### config.mk
export PLATFORM = asap7
export DESIGN_NAME = dwa_rotator
export DESIGN_NICKNAME = d
export VERILOG_FILES = /design/src/rtl/dem_pkg.sv /design/src/rtl/dwa_rotator_therm_count.sv /design/src/rtl/dwa_rotator.sv
export SDC_FILE = /design/constraint.sdc
export NUM_CORES = 1
export LEC_CHECK = 0
export BUFFER_PORTS_ARGS = -buffer_cell BUFx2_ASAP7_75t_R
export CORE_UTILIZATION = 65
export CORNER = WC
export DETAILED_ROUTE_END_ITERATION = 8
export PLACE_DENSITY = 0.92
export SLEW_MARGIN = 0
export SYNTH_ARGS = -nofsm -noshare
export SYNTH_HDL_FRONTEND = slang
export SYNTH_HIERARCHICAL = 1
export SYNTH_MINIMUM_KEEP_SIZE = 0
export SYNTH_SLANG_ARGS = --single-unit
export TNS_END_PERCENT = 30
### constraint.sdc
# times in ps, capacitances in fF
create_clock -name clk -period 2960 [get_ports clk]
set_input_delay 148 -clock clk [delete_from_list [all_inputs] [get_ports clk]]
set_output_delay 148 -clock clk [all_outputs]
set_load 0.5 [all_outputs]
### src/rtl/dem_pkg.sv
// Shared types and defaults for the dynamic element matching stages.
package dem_pkg;
  localparam int N_ELEM_DEF = 31;
  localparam int PTR_W_DEF  = 5;

  typedef logic [N_ELEM_DEF-1:0] therm_t;
  typedef logic [PTR_W_DEF-1:0]  ptr_t;
endpackage

### src/rtl/dwa_rotator_therm_count.sv
// Popcount of a thermometer vector plus a check that it is LSB-packed.
import dem_pkg::*;

module therm_count #(
  parameter int N_ELEM = N_ELEM_DEF,
  parameter int PTR_W  = PTR_W_DEF
) (
  input  logic [N_ELEM-1:0] vec,
  output logic [PTR_W:0]    k,
  output logic              therm_ok
);

  logic [PTR_W:0]    cnt;
  logic [N_ELEM-1:0] ref_mask;

  always_comb begin
    cnt = '0;
    for (int i = 0; i < N_ELEM; i++) begin
      cnt = cnt + (PTR_W+1)'(vec[i]);
    end
    ref_mask = '0;
    for (int i = 0; i < N_ELEM; i++) begin
      ref_mask[i] = ((PTR_W+1)'(i) < cnt);
    end
  end

  assign k        = cnt;
  assign therm_ok = (vec == ref_mask);

endmodule

### src/rtl/dwa_rotator.sv
// DWA element rotator: rotates an LSB-packed k-of-N mask around a
// circular pointer so unit elements are used in cycling order.
import dem_pkg::*;

module dwa_rotator #(
  parameter int N_ELEM = N_ELEM_DEF,
  parameter int PTR_W  = PTR_W_DEF
) (
  input  logic              clk,
  input  logic              rst,
  input  logic              in_valid,
  input  logic [N_ELEM-1:0] in_therm,
  input  logic              dwa_en,
  output logic              out_valid,
  output logic [N_ELEM-1:0] out_sel,
  output logic [PTR_W-1:0]  ptr,
  output logic              therm_err
);

  localparam logic [PTR_W:0] N_W = (PTR_W+1)'(N_ELEM);

  logic [PTR_W:0]      k;
  logic                therm_ok;
  logic [N_ELEM-1:0]   mask;
  logic [2*N_ELEM-1:0] dbl;
  logic [N_ELEM-1:0]   rot;
  logic [PTR_W:0]      sum;
  logic [PTR_W:0]      wrap;

  logic [N_ELEM-1:0] sel_q, sel_d;
  logic [PTR_W-1:0]  ptr_q, ptr_d;
  logic              vld_q, vld_d;
  logic              err_q, err_d;

  therm_count #(
    .N_ELEM (N_ELEM),
    .PTR_W  (PTR_W)
  ) u_cnt (
    .vec      (in_therm),
    .k        (k),
    .therm_ok (therm_ok)
  );

  // Mask rebuilt from k so malformed codes still consume k elements.
  always_comb begin
    mask = '0;
    for (int i = 0; i < N_ELEM; i++) begin
      mask[i] = ((PTR_W+1)'(i) < k);
    end
    dbl  = {mask, mask} << ptr_q;
    rot  = dbl[2*N_ELEM-1:N_ELEM];
    sum  = {1'b0, ptr_q} + k;
    wrap = (sum >= N_W) ? (sum - N_W) : sum;
  end

  always_comb begin
    sel_d = sel_q;
    ptr_d = ptr_q;
    err_d = err_q;
    vld_d = in_valid;
    if (in_valid) begin
      err_d = !therm_ok;
      if (dwa_en) begin
        sel_d = rot;
        ptr_d = wrap[PTR_W-1:0];
      end else begin
        sel_d = in_therm;
      end
    end
  end

  always_ff @(posedge clk or posedge rst) begin
    if (rst) begin
      sel_q <= '0;
      ptr_q <= '0;
      vld_q <= 1'b0;
      err_q <= 1'b0;
    end else begin
      sel_q <= sel_d;
      ptr_q <= ptr_d;
      vld_q <= vld_d;
      err_q <= err_d;
    end
  end

  assign out_valid = vld_q;
  assign out_sel   = sel_q;
  assign ptr       = ptr_q;
  assign therm_err = err_q;

endmodule

* Word-level counts from Yosys, hierarchy flattened *
Index checks and enable logic that the tools add are counted.

operators by class
  magnitude comparators = 32
  shifts and indexed selects = 1
  mux-type cells = 2
  equal/unequal tests = 1
  reductions and logical operators = 2
  $add $sub $neg = 32

operators by type and width
  cell                 number
  $add 6x1->6          29
  $lt 5x6->1 const A   15
  $shl 62x5->62        1
  $lt 4x6->1 const A   8
  $eq 31x31->1         1
  $mux 31              1
  $lt 3x6->1 const A   4
  $lt 1x6->1 const A   2
  $lt 2x6->1 const A   2
  $add 5x6->6          1
  $ge 6x5->1 const B   1
  $mux 5               1
  $sub 5x5->5 const B  1
  $add 1x1->2          1
  $reduce_and 2->1     1
  $logic_not 1->1      1

word-level totals
  input bits = 35
  logic and storage cells = 74
  output and inout port bits = 38
  register bits = 38

* Depth between registers and ports, before layout *
Gate-level depths: netlist of run 1.

  depth in word-level cells = 33
  depth in mapped cells = 29
  depth with buffers taken out = 26

* Cells and area by module *
Netlist of run 1, hierarchy kept.

modules (own cells, without submodules)
  module       area an instance (µm²)  instances  sequential area each (µm²)  cells an instance
  dwa_rotator  66.529                  1          14.405                      541
  therm_count  20.747                  1          0.000                       203

* Worst setup path before layout of run 1 *
Ideal clock, no wire load.

  path type = input-to-reg
  from = input in_therm[25]
  to = register sel_q[15] (netlist: out_sel[15])
  path buffers = 1
  stages on the path = 27
  slack = 1395.8 ps
  data required time = 2947.0 ps
  library setup time = 13.0 ps
  arrival = 1551.2 ps
  cells stage by stage = INVx1 FAx1 INVx1 FAx1 INVx1 FAx1 INVx1 FAx1 INVx1 FAx1 INVx1 FAx1 FAx1 INVx1 FAx1 XNOR2x1 XNOR2x2 BUFx2 INVx1 INVx2 OR4x1 OA211x2 OR3x1 OA211x2 OR3x1 OA211x2 AO221x1

between the ends
  word-level cells in the longest chain between the ends = 9
  elaborated cells on any way between the ends = 39
  classes of those cells = add/sub (6); order compare (31); shift (1); mux (1)

RTL lines
  what                                line                           text
  start: declaration                  dwa_rotator.sv:12              input logic [N_ELEM-1:0] in_therm,
  $add 6x1->6 (*) (6 in series)       dwa_rotator_therm_count.sv:19  cnt = cnt + (PTR_W+1)'(vec[i]);
  net k[2]                            dwa_rotator.sv:22              logic [PTR_W:0] k;
  $lt 1x6->1 (tied with other cells)  dwa_rotator.sv:48              mask[i] = ((PTR_W+1)'(i) < k);
  $shl 62x5->62 (*)                   dwa_rotator.sv:50              dbl = {mask, mask} << ptr_q;
  $mux 31 (*)                         dwa_rotator.sv:63              if (dwa_en) begin
  end signal: assignment              dwa_rotator.sv:79              sel_q <= sel_d;
  end: declaration                    dwa_rotator.sv:30              logic [N_ELEM-1:0] sel_q, sel_d;

Mark *: on every way through the listed nets, which the timed path passes. The rest lies on a longest branch.
A chain may end at the register's enable or synchronous reset.

* Worst setup path after layout of run 1 *
  from = input in_therm[5]
  to = register sel_q[15] (netlist: out_sel[15])

between the ends
  word-level cells in the longest chain between the ends = 29
  elaborated cells on any way between the ends = 59
  classes of those cells = add/sub (26); order compare (31); shift (1); mux (1)

RTL lines
  what                                line
  $add 6x1->6 (*) (26 in series)      dwa_rotator_therm_count.sv:19
  net k[2]                            dwa_rotator.sv:22
  $lt 1x6->1 (tied with other cells)  dwa_rotator.sv:48
  $shl 62x5->62 (*)                   dwa_rotator.sv:50
  $mux 31 (*)                         dwa_rotator.sv:63

Marks and branches as above.

==> flow_metrics.tcl, run 1 <==
set metrics [dict create \
    setup_ws_ps 1246 \
    worst_r2r_endpoint "ptr[4]" \
    drt_drc_violations_left 0 \
    grt_pass1_vias 7046 \
    cts-root-buf "BUFx4_ASAP7_75t_R" \
    holdCritStartpoint "out_sel[1]" \
    max_freq_ghz 0.584 \
    global_route.usage.total_pct 15.4 \
    worst_r2r_path_depth 9 \
    arrival_ps 1789 \
    synth_to_layout_area_growth_pct 6.70 \
    nNetsFinal 867 \
    drt-wirelength-per-cell_um 2.61 \
    wl_mm 2.33 \
    antenna_left 0 \
    numClockSinks 38 \
    clock_tree_from_tritoncts "done" \
    numPortBuffers 72 \
    die_area_um2 185 \
    preCtsSetupSlack_ps 1187 \
    hold_viol 0 \
    setup_viol 0 \
    cts_resized 0 \
    finalCriticalPeriod_ps 1714 \
    gp_congestion 0.665 \
    rsz_0062_raised_after_global_routing "false" \
    dr.first_iter.drc_count 320 \
    final-max-slew-violation-count 0 \
    relSlewSlack_pct 14.2 \
    seq_area_frac_synth_pct 16.5 \
    grt_max_degree 40 \
    io_pins 73 \
    nFillCells 630 \
    m2Wirelength_um 617 \
    worstSetupStartpointType "input port" \
    post_synth_inst_count 744 \
    mostFrequentLayoutCells "97 x INVx1_ASAP7_75t_R, 81 x BUFx2_ASAP7_75t_R, 73 x AO21x1_ASAP7_75t_R" \
    timing.setup.tns_ps 0 \
    timing.rr.start "ptr[1]" \
    run_status "finished, final reports clean" \
    async_flop_share_pct 100 \
    crit_path_end_kind "flop" \
    holdCritPathClass "reg2reg" \
    yosysUniqueCellTypes 48 \
    min_period_over_period_pct 57.9 \
    max-cap-violations 0 \
    ff2ff_setup_slack_ps 2197 \
    die_x_um 13.6 \
    cts-htree-levels 2 \
    route.detailed.vias_per_inst 8.92 \
    syn_area_um2 87.3 \
    holdPathEnd "out_sel[1]" \
    detailed_router_iteration_count_before_antenna_repair 4 \
    required_time_of_the_critical_path_ps 3035 \
    path_max_fanout 27 \
    mostFrequentLayoutCell "INVx1_ASAP7_75t_R" \
    design.core.area_um2 131 \
    timing_worst_slew_pin_value_ps 274 \
    hpwlAfterDp_mm 1.82 \
    dr_total_vias 7955 \
    dr_wl_m4_um 429 \
    flop_and_latch_count_out_of_synthesis 38 \
    num_rows 42 \
    synth-warning-count 33 \
    global_route_wire_length_before_repair_mm 3.61 \
    initial_core_util_pct 66.6 \
    wl_m3_mm 1.17 \
    clock_skew_ps 6.28 \
    gr-total-overflow 0 \
    clock_tree.buffer_depth 2 \
    postCtsHoldBufs 0 \
    post-cts-setup-buffer-count 0 \
    drive_gt1_share_pct 36.5 \
    path_class "in2reg" \
    clk-insertion-delay-late_ps 84 \
    synthesized_area_divided_by_synthesized_cell_count_um2 0.117 \
    min_path_cells 1 \
    cts_buffers 5 \
    insertedDiodeCount 0 \
    cts.clk_slew.worst_paths_ps 35 \
    dominantRegCellSynth "DFFASRHQNx1_ASAP7_75t_R" \
    worst_hold_slack_ps 85.6 \
    fp.dieH_um 13.6 \
]
==> cells in the mapped netlist (20+ instances only) <==
cell type                instances  area (um2)
AND2x2_ASAP7_75t_R              33        2.89
OAI21x1_ASAP7_75t_R             20        2.33
AOI21x1_ASAP7_75t_R             24        2.80
INVx1_ASAP7_75t_R              100        4.37
BUFx2_ASAP7_75t_R               51        3.72
FAx1_ASAP7_75t_R                24        4.90
OR3x1_ASAP7_75t_R               40        3.50
OA211x2_ASAP7_75t_R             40        4.67
OA21x2_ASAP7_75t_R              50        5.10
NAND2x1_ASAP7_75t_R             32        2.80
DFFASRHQNx1_ASAP7_75t_R         38        14.4
AO221x1_ASAP7_75t_R             21        3.06
AO21x1_ASAP7_75t_R              73        6.39
==> kinds of logic (layout without fill, tap and decap cells) <==
group / count (synthesis) / count (layout) / synth area share, %
flip-flops: 38 / 38 / 16.5
AO/OA/AOI/OAI: 297 / 297 / 41.5
other: 2 / 39 / 0.100
adder cells (fa/ha/maj): 30 / 30 / 6.52
buffers and inverters: 166 / 193 / 11.3
XOR/XNOR: 20 / 20 / 3.73
AND/OR/NAND/NOR: 191 / 191 / 20.4
==> routing by layer <==
layer	vias to the layer above	share of wire, %	global-route usage [%]
M7	-	0	0
M5	2	4.7	4.71
M6	0	0	0
M2	4122	27	34.5
M4	131	18	3.80
M3	996	50	32.0
M1	2704	-	-
==> state kept, by name, indices dropped and copies added (netlist names) <==
register	count
out_valid	1
therm_err	1
out_sel	31
ptr	5
==> area by class of cell <==
| cell class | instances | area (um2) | area share [%] |
|---|---|---|---|
| sequential | 38 | 14.4 | 15.5 |
| clock buffer | 7 | 0.919 | 0.986 |
| multi-input combinational | 538 | 62.9 | 67.6 |
| timing repair buffer | 81 | 5.90 | 6.34 |
| inverter | 105 | 4.80 | 5.15 |
| tie | 39 | 1.71 | 1.83 |
| tap | 84 | 2.45 | 2.63 |
==> per-stage QoR <==
stage / area, um2 / util (%) / cells
finish: 93.1 / 71.1 / 892
detailed placement: 92.2 / 70.4 / 885
CTS: 93.1 / 71.1 / 892
floorplan: 88.9 / - / 781
global placement: 92.2 / 70.4 / 885
global route: 93.1 / 71.1 / 892
==> worst max path at each step <==
stage,from,slack (ps),endpoint
after detailed placement,in_therm[5],1187,out_sel[15]
after global routing,in_therm[5],1191,out_sel[15]
after CTS,in_therm[5],1270,out_sel[15]
final,in_therm[5],1246,out_sel[15]
after floorplan,in_therm[25],1396,out_sel[15]
after global placement,in_therm[5],1245,out_sel[15]
==> critical path, cell delays in order <==
cell and delay [ps]:
BUFx2_ASAP7_75t_R 38, FAx1_ASAP7_75t_R 123, FAx1_ASAP7_75t_R 100, INVx1_ASAP7_75t_R 33, FAx1_ASAP7_75t_R 82, INVx1_ASAP7_75t_R 32
FAx1_ASAP7_75t_R 85, INVx1_ASAP7_75t_R 32, FAx1_ASAP7_75t_R 75, INVx1_ASAP7_75t_R 27, FAx1_ASAP7_75t_R 106, FAx1_ASAP7_75t_R 61
INVx1_ASAP7_75t_R 33, FAx1_ASAP7_75t_R 61, XNOR2x1_ASAP7_75t_R 49, XNOR2x2_ASAP7_75t_R 90, INVx1_ASAP7_75t_R 30, BUFx2_ASAP7_75t_R 95
INVx2_ASAP7_75t_R 66, OR4x1_ASAP7_75t_R 91, OA211x2_ASAP7_75t_R 63, OR3x1_ASAP7_75t_R 50, OA211x2_ASAP7_75t_R 59, OR3x1_ASAP7_75t_R 46
OA211x2_ASAP7_75t_R 54, AO221x1_ASAP7_75t_R 47
Power of run 1 is not shown: default switching activity piles up to over one toggle a cycle in this logic, so the estimate is an artifact.
==> run 2, diff against run 1 <==
CORE_UTILIZATION = 55   (was 65)
PLACE_DENSITY = 0.84   (was 0.92)
clock period = 1415 ps   (was 2960 ps; I/O delays follow)
==> flow_metrics.tcl, run 2 (synthesized netlist as in run 1, its figures left out) <==
set metrics [dict create \
    run_status "finished, final reports clean" \
    required_time_of_the_critical_path_ps 1491 \
    global_route_wire_length_before_repair_mm 3.56 \
    relSlewSlack_pct 21.1 \
    num_rows 46 \
    crit_path_end_kind "flop" \
    cp_slowest_stage_delay_ps 102 \
    numClockSinks 38 \
    wl_mm 2.30 \
    arrival_ps 1476 \
    max-cap-violations 0 \
    ff2ff_setup_slack_ps 725 \
    grt_max_degree 43 \
    hold_viol 0 \
    drt-wirelength-per-cell_um 2.32 \
    m2Wirelength_um 767 \
    global_route.usage.total_pct 13.1 \
    timing_worst_slew_pin_value_ps 252 \
    path_max_fanout 5 \
    worst_r2r_endpoint "ptr[3]" \
    dr.first_iter.drc_count 224 \
    finalCriticalPeriod_ps 1400 \
    worstSetupStartpointType "input port" \
    gr-total-overflow 0 \
    maxUsedRoutingLayer "M6" \
    worst_hold_slack_ps 16.7 \
    initial_core_util_pct 56.1 \
    setup_viol 0 \
    timing.rr.start "ptr[0]" \
    insertedDiodeCount 0 \
    numPortBuffers 72 \
    antenna_left 0 \
    finish.utilization_pct 65.5 \
    drt_drc_violations_left 0 \
    final-max-slew-violation-count 0 \
    nNetsFinal 958 \
    hpwlAfterDp_mm 1.84 \
    cp_slowest_cell "FAx1_ASAP7_75t_R" \
    cts-htree-levels 2 \
    detailed_router_iteration_count_before_antenna_repair 6 \
    synth_to_layout_area_growth_pct 16.8 \
    holdCritPathClass "in2async" \
    design.core.area_um2 156 \
    route.detailed.vias_per_inst 8.14 \
    fp.dieH_um 14.6 \
    cts-root-buf "BUFx4_ASAP7_75t_R" \
    max_freq_ghz 0.714 \
    cts.clk_slew.worst_paths_ps 39 \
    clock_tree.buffer_depth 2 \
    dr_total_vias 8070 \
    clock_tree_from_tritoncts "done" \
    wl_m3_mm 1.14 \
    gp_congestion 0.644 \
    min_period_over_period_pct 98.9 \
    mostFrequentLayoutCell "BUFx2_ASAP7_75t_R" \
    drive_gt1_share_pct 44.1 \
    timing.setup.tns_ps 0 \
    path_class "in2reg" \
    die_x_um 14.6 \
    dr_wl_m4_um 333 \
    die_area_um2 213 \
    io_pins 73 \
    crit_top_cell "FAx1_ASAP7_75t_R" \
    grt_pass1_vias 6908 \
    cts_buffers 5 \
    mostFrequentLayoutCells "146 x BUFx2_ASAP7_75t_R, 89 x INVx1_ASAP7_75t_R, 73 x AO21x1_ASAP7_75t_R" \
    worst_r2r_path_depth 10 \
    clk-insertion-delay-late_ps 88 \
    number_of_flip_flops_under_the_largest_register_name 31 \
    rsz_0062_raised_after_global_routing "true" \
    clock_skew_ps 8.84 \
]
==> run 2: timing repair <==
item	CTS	global route
setup buffers	0	7
resized for setup	0	20
setup endpoints to repair	1	37
hold buffers	1	0
endpoints found under the hold margin	8	0
pin swaps	1	40
gates cloned	0	0
==> run 2: worst max-delay path by stage <==
stage | start | endpoint | slack (ps) | cells past startpoint
after floorplan | in_therm[15] | out_sel[15] | 0.8 | 25
after global placement | in_therm[25] | out_sel[4] | -64 | 28
after detailed placement | in_therm[25] | out_sel[4] | -92 | 28
after CTS | in_therm[25] | out_sel[4] | 7 | 28
after global routing | in_therm[0] | out_sel[21] | -23 | 26
final | in_therm[23] | out_sel[21] | 15 | 28
==> run 2: metal layers <==
layer	global-route usage (%)	vias up
M6	0	0
M3	27.1	798
M5	2.55	2
M7	0	-
M4	2.58	69
M2	31.2	4315
M1	-	2886
==> run 2: per-stage QoR <==
| step | cells | area (um2) | setup slack, ps |
|---|---|---|---|
| after CTS | 985 | 101 | 6.53 |
| final | 992 | 102 | 15.2 |
| after global routing | 992 | 102 | -22.5 |
| after floorplan | 781 | 89.8 | 0.821 |
| after detailed placement | 976 | 100 | -91.6 |
| after global placement | 976 | 100 | -63.8 |
==> run 2: worst max-delay path: cells and delay by family <==
family,cells,cell delay [ps]
AO/OA/AOI/OAI,5,241
XOR/XNOR,2,107
adder cells (fa/ha/maj),8,614
buffers and inverters,11,326
AND/OR/NAND/NOR,2,112
==> run 2: cell type report <==
type | instances | area, um2
Inverter | 105 | 5.63
Timing Repair Buffer | 172 | 13.7
Tie cell | 39 | 1.71
Tap cell | 92 | 2.68
Clock buffer | 5 | 0.510
Multi-Input combinational cell | 538 | 63.0
Fill cell | 820 | 53.7
Clock inverter | 3 | 0.248
Sequential cell | 38 | 14.4
Power of run 2 is left out for the same reason.
